===== src/rtl/muldiv_if.sv =====
// muldiv_if: request/write-back bundle between the core and muldiv_unit.
//   master (core side) drives start, op, rs1_data, rs2_data, rd_addr_in, kill
//                      and observes busy, done, wr_en, wr_addr, wr_data.
//   slave  (unit side) is the mirror image.
interface muldiv_if #(
  parameter int unsigned DATA_WIDTH = 32
);
  logic                  start;
  logic [2:0]            op;
  logic [DATA_WIDTH-1:0] rs1_data;
  logic [DATA_WIDTH-1:0] rs2_data;
  logic [4:0]            rd_addr_in;
  logic                  kill;
  logic                  busy;
  logic                  done;
  logic                  wr_en;
  logic [4:0]            wr_addr;
  logic [DATA_WIDTH-1:0] wr_data;

  modport master (
    output start, op, rs1_data, rs2_data, rd_addr_in, kill,
    input  busy, done, wr_en, wr_addr, wr_data
  );

  modport slave (
    input  start, op, rs1_data, rs2_data, rd_addr_in, kill,
    output busy, done, wr_en, wr_addr, wr_data
  );
endinterface


===== src/rtl/muldiv_unit.sv =====
// muldiv_unit: iterative RV32M multiply/divide unit.
//   Radix-2 shift-add multiply and restoring divide on operand magnitudes, one bit per
//   cycle, so every op takes DATA_WIDTH iterations plus a DONE cycle. The result is
//   presented as a one-cycle register-file write-back pulse.
// Ports:
//   clk  - clock, rising edge
//   rst  - synchronous active-high reset
//   bus  - muldiv_if.slave: start/op/rs1_data/rs2_data/rd_addr_in/kill in,
//          busy/done/wr_en/wr_addr/wr_data out
// Build option:
//   MULDIV_DIV_EN - when defined, the divide path is built. When undefined, ops 100..111
//                   complete in one cycle with wr_data = 0.
module muldiv_unit #(
  parameter int unsigned DATA_WIDTH = 32
) (
  input logic     clk,
  input logic     rst,
  muldiv_if.slave bus
);
  localparam int unsigned W    = DATA_WIDTH;
  localparam int unsigned CntW = $clog2(W);

`ifdef MULDIV_DIV_EN
  typedef enum logic [1:0] {StIdle, StMul, StDiv, StDone} state_e;
`else
  typedef enum logic [1:0] {StIdle, StMul, StDone} state_e;
`endif

  state_e          state_q;
  logic [1:0]      op_q;      // op[2] is only needed to pick the state
  logic            neg_q;     // negate the final magnitude
  logic [4:0]      rd_q;
  logic [CntW-1:0] cnt_q;
  logic [2*W-1:0]  acc_q;     // mul: {partial product, multiplier}; div: {rem, dividend/quotient}
  logic [W-1:0]    mcand_q;   // mul: multiplicand magnitude; div: divisor magnitude
  logic            busy_q;
  logic            done_q;
  logic            wr_en_q;
  logic [4:0]      wr_addr_q;
  logic [W-1:0]    wr_data_q;

  // Operand sign handling at accept time.
  logic         a_neg, b_neg, res_neg;
  logic [W-1:0] a_mag, b_mag;

  always_comb begin
    a_neg = 1'b0;
    b_neg = 1'b0;
    case (bus.op)
      3'b000, 3'b001, 3'b100, 3'b110: begin
        a_neg = bus.rs1_data[W-1];
        b_neg = bus.rs2_data[W-1];
      end
      3'b010:  a_neg = bus.rs1_data[W-1];
      default: ;
    endcase
    a_mag   = a_neg ? -bus.rs1_data : bus.rs1_data;
    b_mag   = b_neg ? -bus.rs2_data : bus.rs2_data;
    // Remainder follows the dividend; everything else is sign(A) xor sign(B).
    res_neg = (bus.op == 3'b110) ? a_neg : (a_neg ^ b_neg);
  end

  // One shift-add step; the carry out of the add becomes the new top bit.
  logic [W:0]     mul_sum;
  logic [2*W-1:0] mul_acc;
  logic [2*W-1:0] mul_prod;
  logic [W-1:0]   mul_res;

  always_comb begin
    mul_sum  = {1'b0, acc_q[2*W-1:W]} + (acc_q[0] ? {1'b0, mcand_q} : {(W+1){1'b0}});
    mul_acc  = {mul_sum, acc_q[W-1:1]};
    mul_prod = neg_q ? -mul_acc : mul_acc;
    mul_res  = (op_q == 2'b00) ? mul_prod[W-1:0] : mul_prod[2*W-1:W];
  end

`ifdef MULDIV_DIV_EN
  logic           div0_q;
  logic [W:0]     div_shift;
  logic [W:0]     div_trial;
  logic [2*W-1:0] div_acc;
  logic [W-1:0]   div_val;
  logic [W-1:0]   div_res;

  // Restoring step. With a zero divisor every trial succeeds, so the remainder ends up as
  // |A| and its sign as sign(A), which already yields REM = A. Only the quotient needs an
  // override. The signed-overflow case also falls out naturally (|A|/1, positive sign).
  always_comb begin
    div_shift = {acc_q[2*W-1:W], acc_q[W-1]};
    div_trial = div_shift - {1'b0, mcand_q};
    div_acc   = div_trial[W] ? {div_shift[W-1:0], acc_q[W-2:0], 1'b0}
                             : {div_trial[W-1:0], acc_q[W-2:0], 1'b1};
    div_val   = op_q[1] ? div_acc[2*W-1:W] : div_acc[W-1:0];
    if (div0_q && !op_q[1]) begin
      div_res = '1;
    end else begin
      div_res = neg_q ? -div_val : div_val;
    end
  end
`endif

  always_ff @(posedge clk) begin
    if (rst) begin
      state_q   <= StIdle;
      op_q      <= '0;
      neg_q     <= 1'b0;
      rd_q      <= '0;
      cnt_q     <= '0;
      acc_q     <= '0;
      mcand_q   <= '0;
      busy_q    <= 1'b0;
      done_q    <= 1'b0;
      wr_en_q   <= 1'b0;
      wr_addr_q <= '0;
      wr_data_q <= '0;
`ifdef MULDIV_DIV_EN
      div0_q    <= 1'b0;
`endif
    end else begin
      done_q  <= 1'b0;
      wr_en_q <= 1'b0;
      case (state_q)
        StIdle: begin
          if (bus.start && !bus.kill) begin
            op_q   <= bus.op[1:0];
            rd_q   <= bus.rd_addr_in;
            neg_q  <= res_neg;
            cnt_q  <= '0;
            busy_q <= 1'b1;
            if (!bus.op[2]) begin
              state_q <= StMul;
              acc_q   <= {{W{1'b0}}, b_mag};
              mcand_q <= a_mag;
            end else begin
`ifdef MULDIV_DIV_EN
              state_q <= StDiv;
              acc_q   <= {{W{1'b0}}, a_mag};
              mcand_q <= b_mag;
              div0_q  <= (bus.rs2_data == '0);
`else
              state_q   <= StDone;
              done_q    <= 1'b1;
              wr_en_q   <= (bus.rd_addr_in != 5'd0);
              wr_addr_q <= bus.rd_addr_in;
              wr_data_q <= '0;
`endif
            end
          end
        end
        StMul: begin
          if (bus.kill) begin
            state_q <= StIdle;
            busy_q  <= 1'b0;
          end else begin
            acc_q <= mul_acc;
            cnt_q <= cnt_q + CntW'(1);
            if (cnt_q == CntW'(W - 1)) begin
              state_q   <= StDone;
              done_q    <= 1'b1;
              wr_en_q   <= (rd_q != 5'd0);
              wr_addr_q <= rd_q;
              wr_data_q <= mul_res;
            end
          end
        end
`ifdef MULDIV_DIV_EN
        StDiv: begin
          if (bus.kill) begin
            state_q <= StIdle;
            busy_q  <= 1'b0;
          end else begin
            acc_q <= div_acc;
            cnt_q <= cnt_q + CntW'(1);
            if (cnt_q == CntW'(W - 1)) begin
              state_q   <= StDone;
              done_q    <= 1'b1;
              wr_en_q   <= (rd_q != 5'd0);
              wr_addr_q <= rd_q;
              wr_data_q <= div_res;
            end
          end
        end
`endif
        StDone: begin
          // kill here has the same effect as normal completion; only the pulse is masked.
          state_q <= StIdle;
          busy_q  <= 1'b0;
        end
        default: begin
          state_q <= StIdle;
          busy_q  <= 1'b0;
        end
      endcase
    end
  end

  assign bus.busy    = busy_q;
  assign bus.done    = done_q & ~bus.kill;
  assign bus.wr_en   = wr_en_q & ~bus.kill;
  assign bus.wr_addr = wr_addr_q;
  assign bus.wr_data = wr_data_q;

endmodule

===== src/flat_wrapper.sv =====
// flat-port wrapper written by rule: the top's interface ports become plain ports
module muldiv_unit_flat 
#(
  parameter int unsigned DATA_WIDTH = 32
)
  (clk, rst, bus_start, bus_op, bus_rs1_data, bus_rs2_data, bus_rd_addr_in, bus_kill, bus_busy, bus_done, bus_wr_en, bus_wr_addr, bus_wr_data);
  muldiv_if #(.DATA_WIDTH(DATA_WIDTH)) bus_i ();
  input logic clk;
  input logic rst;
  input wire logic [$bits(bus_i.start)-1:0] bus_start;
  input wire logic [$bits(bus_i.op)-1:0] bus_op;
  input wire logic [$bits(bus_i.rs1_data)-1:0] bus_rs1_data;
  input wire logic [$bits(bus_i.rs2_data)-1:0] bus_rs2_data;
  input wire logic [$bits(bus_i.rd_addr_in)-1:0] bus_rd_addr_in;
  input wire logic [$bits(bus_i.kill)-1:0] bus_kill;
  output wire logic [$bits(bus_i.busy)-1:0] bus_busy;
  output wire logic [$bits(bus_i.done)-1:0] bus_done;
  output wire logic [$bits(bus_i.wr_en)-1:0] bus_wr_en;
  output wire logic [$bits(bus_i.wr_addr)-1:0] bus_wr_addr;
  output wire logic [$bits(bus_i.wr_data)-1:0] bus_wr_data;
  assign bus_i.start = bus_start;
  assign bus_i.op = bus_op;
  assign bus_i.rs1_data = bus_rs1_data;
  assign bus_i.rs2_data = bus_rs2_data;
  assign bus_i.rd_addr_in = bus_rd_addr_in;
  assign bus_i.kill = bus_kill;
  assign bus_busy = bus_i.busy;
  assign bus_done = bus_i.done;
  assign bus_wr_en = bus_i.wr_en;
  assign bus_wr_addr = bus_i.wr_addr;
  assign bus_wr_data = bus_i.wr_data;
  muldiv_unit #(.DATA_WIDTH(DATA_WIDTH)) u_core (.clk(clk), .rst(rst), .bus(bus_i));
endmodule

===== config.mk =====
export PLATFORM = ihp-sg13g2
export DESIGN_NAME = muldiv_unit_flat
export DESIGN_NICKNAME = d
export VERILOG_FILES = /design/src/rtl/muldiv_if.sv /design/src/rtl/muldiv_unit.sv /design/src/flat_wrapper.sv
export SDC_FILE = /design/constraint.sdc
export NUM_CORES = 1
export LEC_CHECK = 0
export BUFFER_PORTS_ARGS = -buffer_cell sg13g2_buf_2
export CELL_PAD_IN_SITES_DETAIL_PLACEMENT = 0
export CELL_PAD_IN_SITES_GLOBAL_PLACEMENT = 2
export CORE_UTILIZATION = 35
export DETAILED_ROUTE_END_ITERATION = 6
export PLACE_DENSITY_LB_ADDON = 0.25
export SLEW_MARGIN = 5
export SYNTH_ARGS = -nofsm -noshare
export SYNTH_HDL_FRONTEND = slang
export SYNTH_SLANG_ARGS = --single-unit

===== constraint.sdc =====
create_clock -name clk -period 2.8 [get_ports clk]
set_input_delay 0.28 -clock clk [delete_from_list [all_inputs] [get_ports clk]]
set_output_delay 0.28 -clock clk [all_outputs]
set_load 0.005 [all_outputs]

==> results of run 1 <==
[cells by family (layout without fill, tap and decap cells)]
kind of cell              Yosys count  count (layout)
and+or+nand+nor                   936             936
DFF                               151             151
buffers and inverters             344             543
muxes                              10              10
other                               1             151
AOI/OAI and AO/OA                 511             511
xor gates and xnor gates          131             131
[registers in the layout (all words and copies together), names as in the netlist]
| signal | flops |
|---|---|
| u_core.acc_q | 64 |
| u_core.bus.wr_data | 32 |
| u_core.mcand_q | 32 |
| u_core.bus.wr_addr | 5 |
| u_core.cnt_q | 5 |
| u_core.rd_q | 5 |
| u_core.op_q | 2 |
| u_core.state_q | 2 |
| u_core.bus.busy | 1 |
| u_core.done_q | 1 |
| u_core.neg_q | 1 |
| u_core.wr_en_q | 1 |
[metal layers]
metal	wire length, um	share of wire [%]	up-vias	track usage, %
Metal1	-	-	7699	-
Metal2	35450	54	6724	22.70
Metal3	28890	44	256	14.81
Metal4	1375	2.1	0	0.04608
Metal5	0	0	-	0
[power groups by stage]
| stage | sequential [mW] | clock [mW] | combinational, mW |
|---|---|---|---|
| 6_report | 3.06 | 2.54 | 0.882 |
| 5_1_grt | 3.06 | 2.69 | 0.987 |
| 4_1_cts | 3.06 | 2.57 | 0.855 |
| 3_5_place_dp | 3.08 | 0 | 0.851 |
| 3_3_place_gp | 3.08 | 0 | 0.848 |
| 2_1_floorplan | 3.04 | 0 | 0.633 |
[per-stage QoR]
step | hold WS [ns] | utilization [%] | setup WS [ns] | TNS [ns]
global placement | 0.2885 | 38.57 | -0.003724 | -0.003724
detailed placement | 0.2928 | 38.57 | -0.06731 | -0.3054
CTS | 0.03279 | 40.76 | 0.004706 | 0
finish | 0.08272 | 41.05 | 0.006089 | 0
floorplan | 0.2746 | - | 0.02165 | 0
global route | 0.02583 | 41.05 | -0.1599 | -1.235
[layout make-up]
type	instances	area share, %
Clock inverter	9	0.1681
Sequential cell	151	25.41
Multi-Input combinational cell	1588	52.55
Clock buffer	49	5.161
Tie cell	151	3.760
Timing Repair Buffer	431	11.92
Inverter	54	1.033
[cells in the mapped netlist (11+ instances only)]
cell      instances
a22oi_1          79
xnor2_1          80
or2_1            28
nand2b_1         37
a221oi_1         40
or4_1            11
buf_4            17
nor2_1          236
buf_1           232
and3_1           16
a21oi_1         174
nor4_1           19
inv_1            52
and2_1           53
nor3_1           92
a21o_1           27
dfrbpq_1        151
nand3_1          74
or3_1            18
xor2_1           51
nor2b_1          45
o21ai_1         191
buf_2            38
nand2_1         252
nand4_1          25
[tightest hold or removal path, stage by stage]
cell	delay, ns
buf_2	0.07
nand2_1	0.03
a21oi_1	0.05
[repair_timing]
item | 4_1_cts | 5_1_grt
setup buffers | 0 | 13
resized for setup | 1 | 25
pin swaps | 1 | 33
setup endpoints to repair | 11 | 18
[worst max path at each step]
stage,start,end,slack (ns),cells past startpoint
6_report,u_core.mcand_q[1],u_core.bus.wr_data[31],0.006,16
5_1_grt,u_core.mcand_q[2],u_core.bus.wr_data[30],-0.16,15
4_1_cts,u_core.acc_q[10],u_core.bus.wr_data[31],0.005,15
3_5_place_dp,u_core.acc_q[0],u_core.bus.wr_data[31],-0.07,16
3_3_place_gp,u_core.acc_q[0],u_core.bus.wr_data[30],-0.004,16
2_1_floorplan,u_core.acc_q[10],u_core.bus.wr_data[29],0.02,17
==> flow_summary.json, run 1 <==
{
  "drtIter0Drc": 692,
  "crit_path_max_fanout": 5,
  "drv_cap": 0,
  "placed_area_mm2": 0.02738,
  "cts_sinks": 151,
  "track_usage_pct": 9.194,
  "cts_tree": "built",
  "end_kind": "flip-flop",
  "seqPwrFrac_pct": 47.2,
  "grt_pass1_wl_mm": 100.4,
  "critPathKind": "flip-flop to flip-flop",
  "arrival_ns": 3.05,
  "wl_per_cell_um": 27.01,
  "holdPathStages": 3,
  "slew_viol_final": 0,
  "critPathBufInv": 3,
  "crit_chain": "a22oi_1 -> o21ai_1 -> buf_1 -> nand3_1 -> a21oi_1 -> a21o_1 -> nand4_1 -> or4_1 -> nor4_2 -> nand4_1 -> buf_2 -> nor4_2 -> buf_2 -> nand2_2 -> a221oi_1 -> nand3b_1",
  "synth-simple-area-share_pct": 31.76,
  "htree_levels": 5,
  "setup_viol": 0,
  "row_count": 70,
  "finalCritPeriodShare_pct": 99.78,
  "initial_core_util_pct": 35.64,
  "outcome": "finished, violations left",
  "final_common_cell": "buf_1",
  "finalClockSkew_ns": 0.008677,
  "hold_path_end": "u_core.rd_q[4]",
  "slowest_stage": "or4_1",
  "p_int_mw": 5.051,
  "vias_per_cell": 6.033,
  "core_mm2": 0.07100,
  "power.density_mw_per_mm2": 222.3,
  "gp_congestion": 0.4907,
  "antenna_found_initial": 0,
  "worstHoldStart": "bus_rd_addr_in[4]",
  "synth_top_area_share_pct": 29.24,
  "synth_xor_area_share_pct": 7.517,
  "layout-area-overhead-vs-synth_pct": 15.19,
  "p_clk_share_pct": 39.2,
  "reg2reg_from": "u_core.mcand_q[1]",
  "grt_pass1_vias": 14670,
  "root_buffer": "buf_8",
  "synth_comb_area_leader": "simple AND/OR/NAND/NOR gates",
  "violations": "max-fanout violations",
  "max_freq_ghz": 0.3579,
  "cp_data_required_time_ns": 3.06,
  "synth_sequential_area_ratio_pct": 29.24,
  "cp-start-kind": "flip-flop",
  "die_h_um": 303.9,
  "die_area_mm2": 0.09233,
  "wl_mm": 65.71,
  "area.sequential_mm2": 0.007405,
  "r2r-end": "u_core.bus.wr_data[31]",
  "diodes": 0,
  "tightestPinTransition_ns": 0.4379,
  "rsz0062_at_grt": "true",
  "io_pins": 116,
  "p_sw_mw": 1.425,
  "route.detailed.drc": 0,
  "hpwlAfterDp_mm": 53.67,
  "synth_flop_cell": "dfrbpq_1",
  "placed_cells": 2362,
  "ctsHoldBuffers": 0,
  "synth_area_leaders": "dfrbpq_1 (29%), nand2_1 (7.2%), o21ai_1 (6.8%)",
  "drive_gt1_share_pct": 9.207,
  "vias": 14680,
  "yosysWarnings": 1,
  "clk_pin_slew_ns": 0.03,
  "avgSynthCellArea_um2": 12.14,
  "synth.area.mux_share_pct": 0.8750,
  "total_power_mw": 6.479,
  "cts_buffers": 49,
  "combPwrFrac_pct": 13.6,
  "final_antenna_net_count": 0,
  "p_leak_nw": 2697,
  "vdd_drop_max_mv": 11.10,
  "n_fill_cell": 4720,
  "slowest_delay_ns": 0.32,
  "yosysTopAreaCell": "dfrbpq_1",
  "r2r_slack_ns": 0.006,
  "synthDistinctLibCells": 37,
  "firstDrtPassIters": 5,
  "drv_fanout": 1,
  "final_cell_mix": "buf_1 (284), nand2_1 (252), nor2_1 (232)",
  "nWellTaps": 0,
  "relSlewSlack_pct": 82.53,
  "insertion_delay_ns": 0.39,
  "io_buffers": 115,
  "fin_area_mm2": 0.02914,
  "instances_no_fill": 2433,
  "synthCells": 2084,
  "die-width_um": 303.9,
  "layout.nets": 2502,
  "netSwitchingFraction_pct": 22.00,
  "worstHoldPathType": "input port to flip-flop",
  "synth_compound_area_share_pct": 20.13,
  "syn_area_mm2": 0.02530,
  "grt_max_degree": 17,
  "final-hold-violation-count": 0,
  "ys_ff_latch": 151,
  "crit_family": "simple AND/OR/NAND/NOR gates",
  "reg2regPathDepth": 16,
  "multi_input_area_mm2": 0.01531,
  "clockBufferDepth": 3,
  "overflow": 0,
  "fin_crit_ns": 2.794
}
No activity file was read; power rests on OpenSTA's default activity.
==> run 2: changes to the inputs <==
==> constraint.sdc (replaced) <==
create_clock -name clk -period 2.8 [get_ports clk]
set_input_delay 0.14 -clock clk [delete_from_list [all_inputs] [get_ports clk]]
set_output_delay 0.14 -clock clk [all_outputs]
set_load 0.005 [all_outputs]
==> run 2 against run 1 <==
Effect of this change:
- the flow still finishes with violations (max-fanout violations)
- critical path depth grew 1
- non-clock buffer count rose by 43
- sequential power is essentially flat
- clock power hardly changed
- die area is the same
- sequential share of layout area is 0.50 points lower
- total power rose by 0.34%
- sequential cell count stayed put
- largest cell class unchanged
==> flow_summary.json, run 2 (synthesis results as in run 1) <==
{
  "layout-area-overhead-vs-synth_pct": 17.43,
  "worstHoldPathType": "input port to flip-flop",
  "wl_mm": 65.86,
  "vias": 14880,
  "cp_data_required_time_ns": 3.05,
  "hpwlAfterDp_mm": 53.66,
  "final-hold-violation-count": 0,
  "row_count": 70,
  "firstDrtPassIters": 4,
  "final_cell_mix": "buf_1 (295), nand2_1 (250), nor2_1 (233)",
  "grt_pass1_vias": 15080,
  "antenna_found_initial": 0,
  "placed_area_mm2": 0.02735,
  "end_kind": "flip-flop",
  "cp-start-kind": "flip-flop",
  "gp_congestion": 0.4864,
  "finalClockSkew_ns": 0.009181,
  "clockBufferDepth": 3,
  "drv_fanout": 1,
  "htree_levels": 5,
  "drv_cap": 0,
  "cts_tree": "built",
  "route.detailed.drc": 0,
  "initial_core_util_pct": 35.64,
  "largest_reg_flops": 64,
  "power.density_mw_per_mm2": 218.8,
  "whs_ns": 0.02962,
  "relSlewSlack_pct": 80.87,
  "top_register": "u_core.acc_q",
  "grt_max_degree": 17,
  "outcome": "finished, violations left",
  "drtIter0Drc": 773,
  "max_freq_ghz": 0.3614,
  "fin_ws_ns": 0.03313,
  "rsz0062_at_grt": "true",
  "crit_path_max_fanout": 7,
  "final_common_cell": "buf_1",
  "setup_viol": 0,
  "wl_per_cell_um": 26.60,
  "critPathKind": "flip-flop to flip-flop",
  "io_buffers": 115,
  "vias_per_cell": 6.008,
  "arrival_ns": 3.02,
  "slew_viol_final": 0,
  "violations": "max-fanout violations",
  "cts_sinks": 151,
  "cts_buffers": 49,
  "final_antenna_net_count": 0,
  "drive_gt1_share_pct": 9.693,
  "finalCritPeriodShare_pct": 98.82,
  "fin_area_mm2": 0.02971,
  "place_ws_ns": -0.07695,
  "insertion_delay_ns": 0.38,
  "die_h_um": 303.9,
  "grt_pass1_wl_mm": 101.6,
  "root_buffer": "buf_8",
  "p_leak_nw": 2666,
  "fin_setup_tns_ns": 0,
  "fin_crit_ns": 2.767,
  "clk_pin_slew_ns": 0.03,
  "die-width_um": 303.9,
  "die_area_mm2": 0.09233,
  "nWellTaps": 0,
  "tightestPinTransition_ns": 0.4798,
  "layout.nets": 2545,
  "io_pins": 116,
  "final_util_pct": 41.85,
  "track_usage_pct": 9.225,
  "overflow": 0,
  "vdd_drop_max_mv": 5.877,
  "diodes": 0,
  "core_mm2": 0.07100
}
[run 2: changes by cell type in the layout (fill, tap and decap cells not counted), sizes merged]
cell	delta
buf	+23
dlygate4sd3	+20
[run 2: what timing repair did]
item | in CTS | in global routing
endpoints found under the hold margin | 21 | 0
setup buffers | 1 | 41
hold buffers | 20 | 0
endpoints found under the setup margin | 8 | 23
pin swaps | 5 | 43
resized for setup | 2 | 40
[run 2: final timing paths]
path	cells past startpoint	to	startpoint	slack, ns
worst max-delay path	17	u_core.bus.wr_data[29]	u_core.acc_q[0]	0.03
worst min-delay path	4	u_core.mcand_q[21]	bus_rs1_data[21]	0.03
worst max register to register	17	u_core.bus.wr_data[29]	u_core.acc_q[0]	0.03
worst min register to register	2	u_core.bus.wr_data[8]	u_core.bus.wr_data[8]	0.29
[run 2: power by group]
group          switching [mW]  internal [mW]
Combinational           0.548          0.355
Sequential             0.0449           3.01
Clock                   0.837           1.71
[run 2: area by class of cell]
type / count / area, um2
timing repair buffer: 474 / 4028
multi-input combinational: 1588 / 15330
fill: 4720 / 41290
tie: 151 / 1096
clock buffer: 49 / 1504
clock inverter: 9 / 48.99
sequential: 151 / 7401
inverter: 54 / 301.2
[run 2: critical path: stages (launching register included)]
cell and delay, ns:
dfrbpq_2 0.24, buf_2 0.11, buf_8 0.07, nand2_2 0.05, xnor2_1 0.17, and4_1 0.13, a221oi_1 0.18, a21o_1 0.17
nand4_1 0.14, or4_1 0.28, nor4_2 0.20, nand4_1 0.17, buf_2 0.12, nor4_2 0.17, buf_1 0.12, mux2_1 0.16
o21ai_1 0.08, a21oi_1 0.07
[run 2: through the flow]
| step | cells | power, mW |
|---|---|---|
| after detailed placement | 2360 | 3.928 |
| after CTS | 2439 | 6.500 |
| final | 2476 | 6.501 |
| after floorplan | 2234 | 3.675 |
| after global placement | 2360 | 3.925 |
| after global routing | 2476 | 6.745 |
[run 2: metal layers]
metal	global-route usage [%]	share of wire (%)	vias to the layer above	wire length (um)
Metal5	0	0.050	-	33
Metal4	0.3087	3.5	2	2286
Metal3	14.84	44	313	29010
Metal2	22.54	52	6777	34530
Metal1	-	-	7783	-
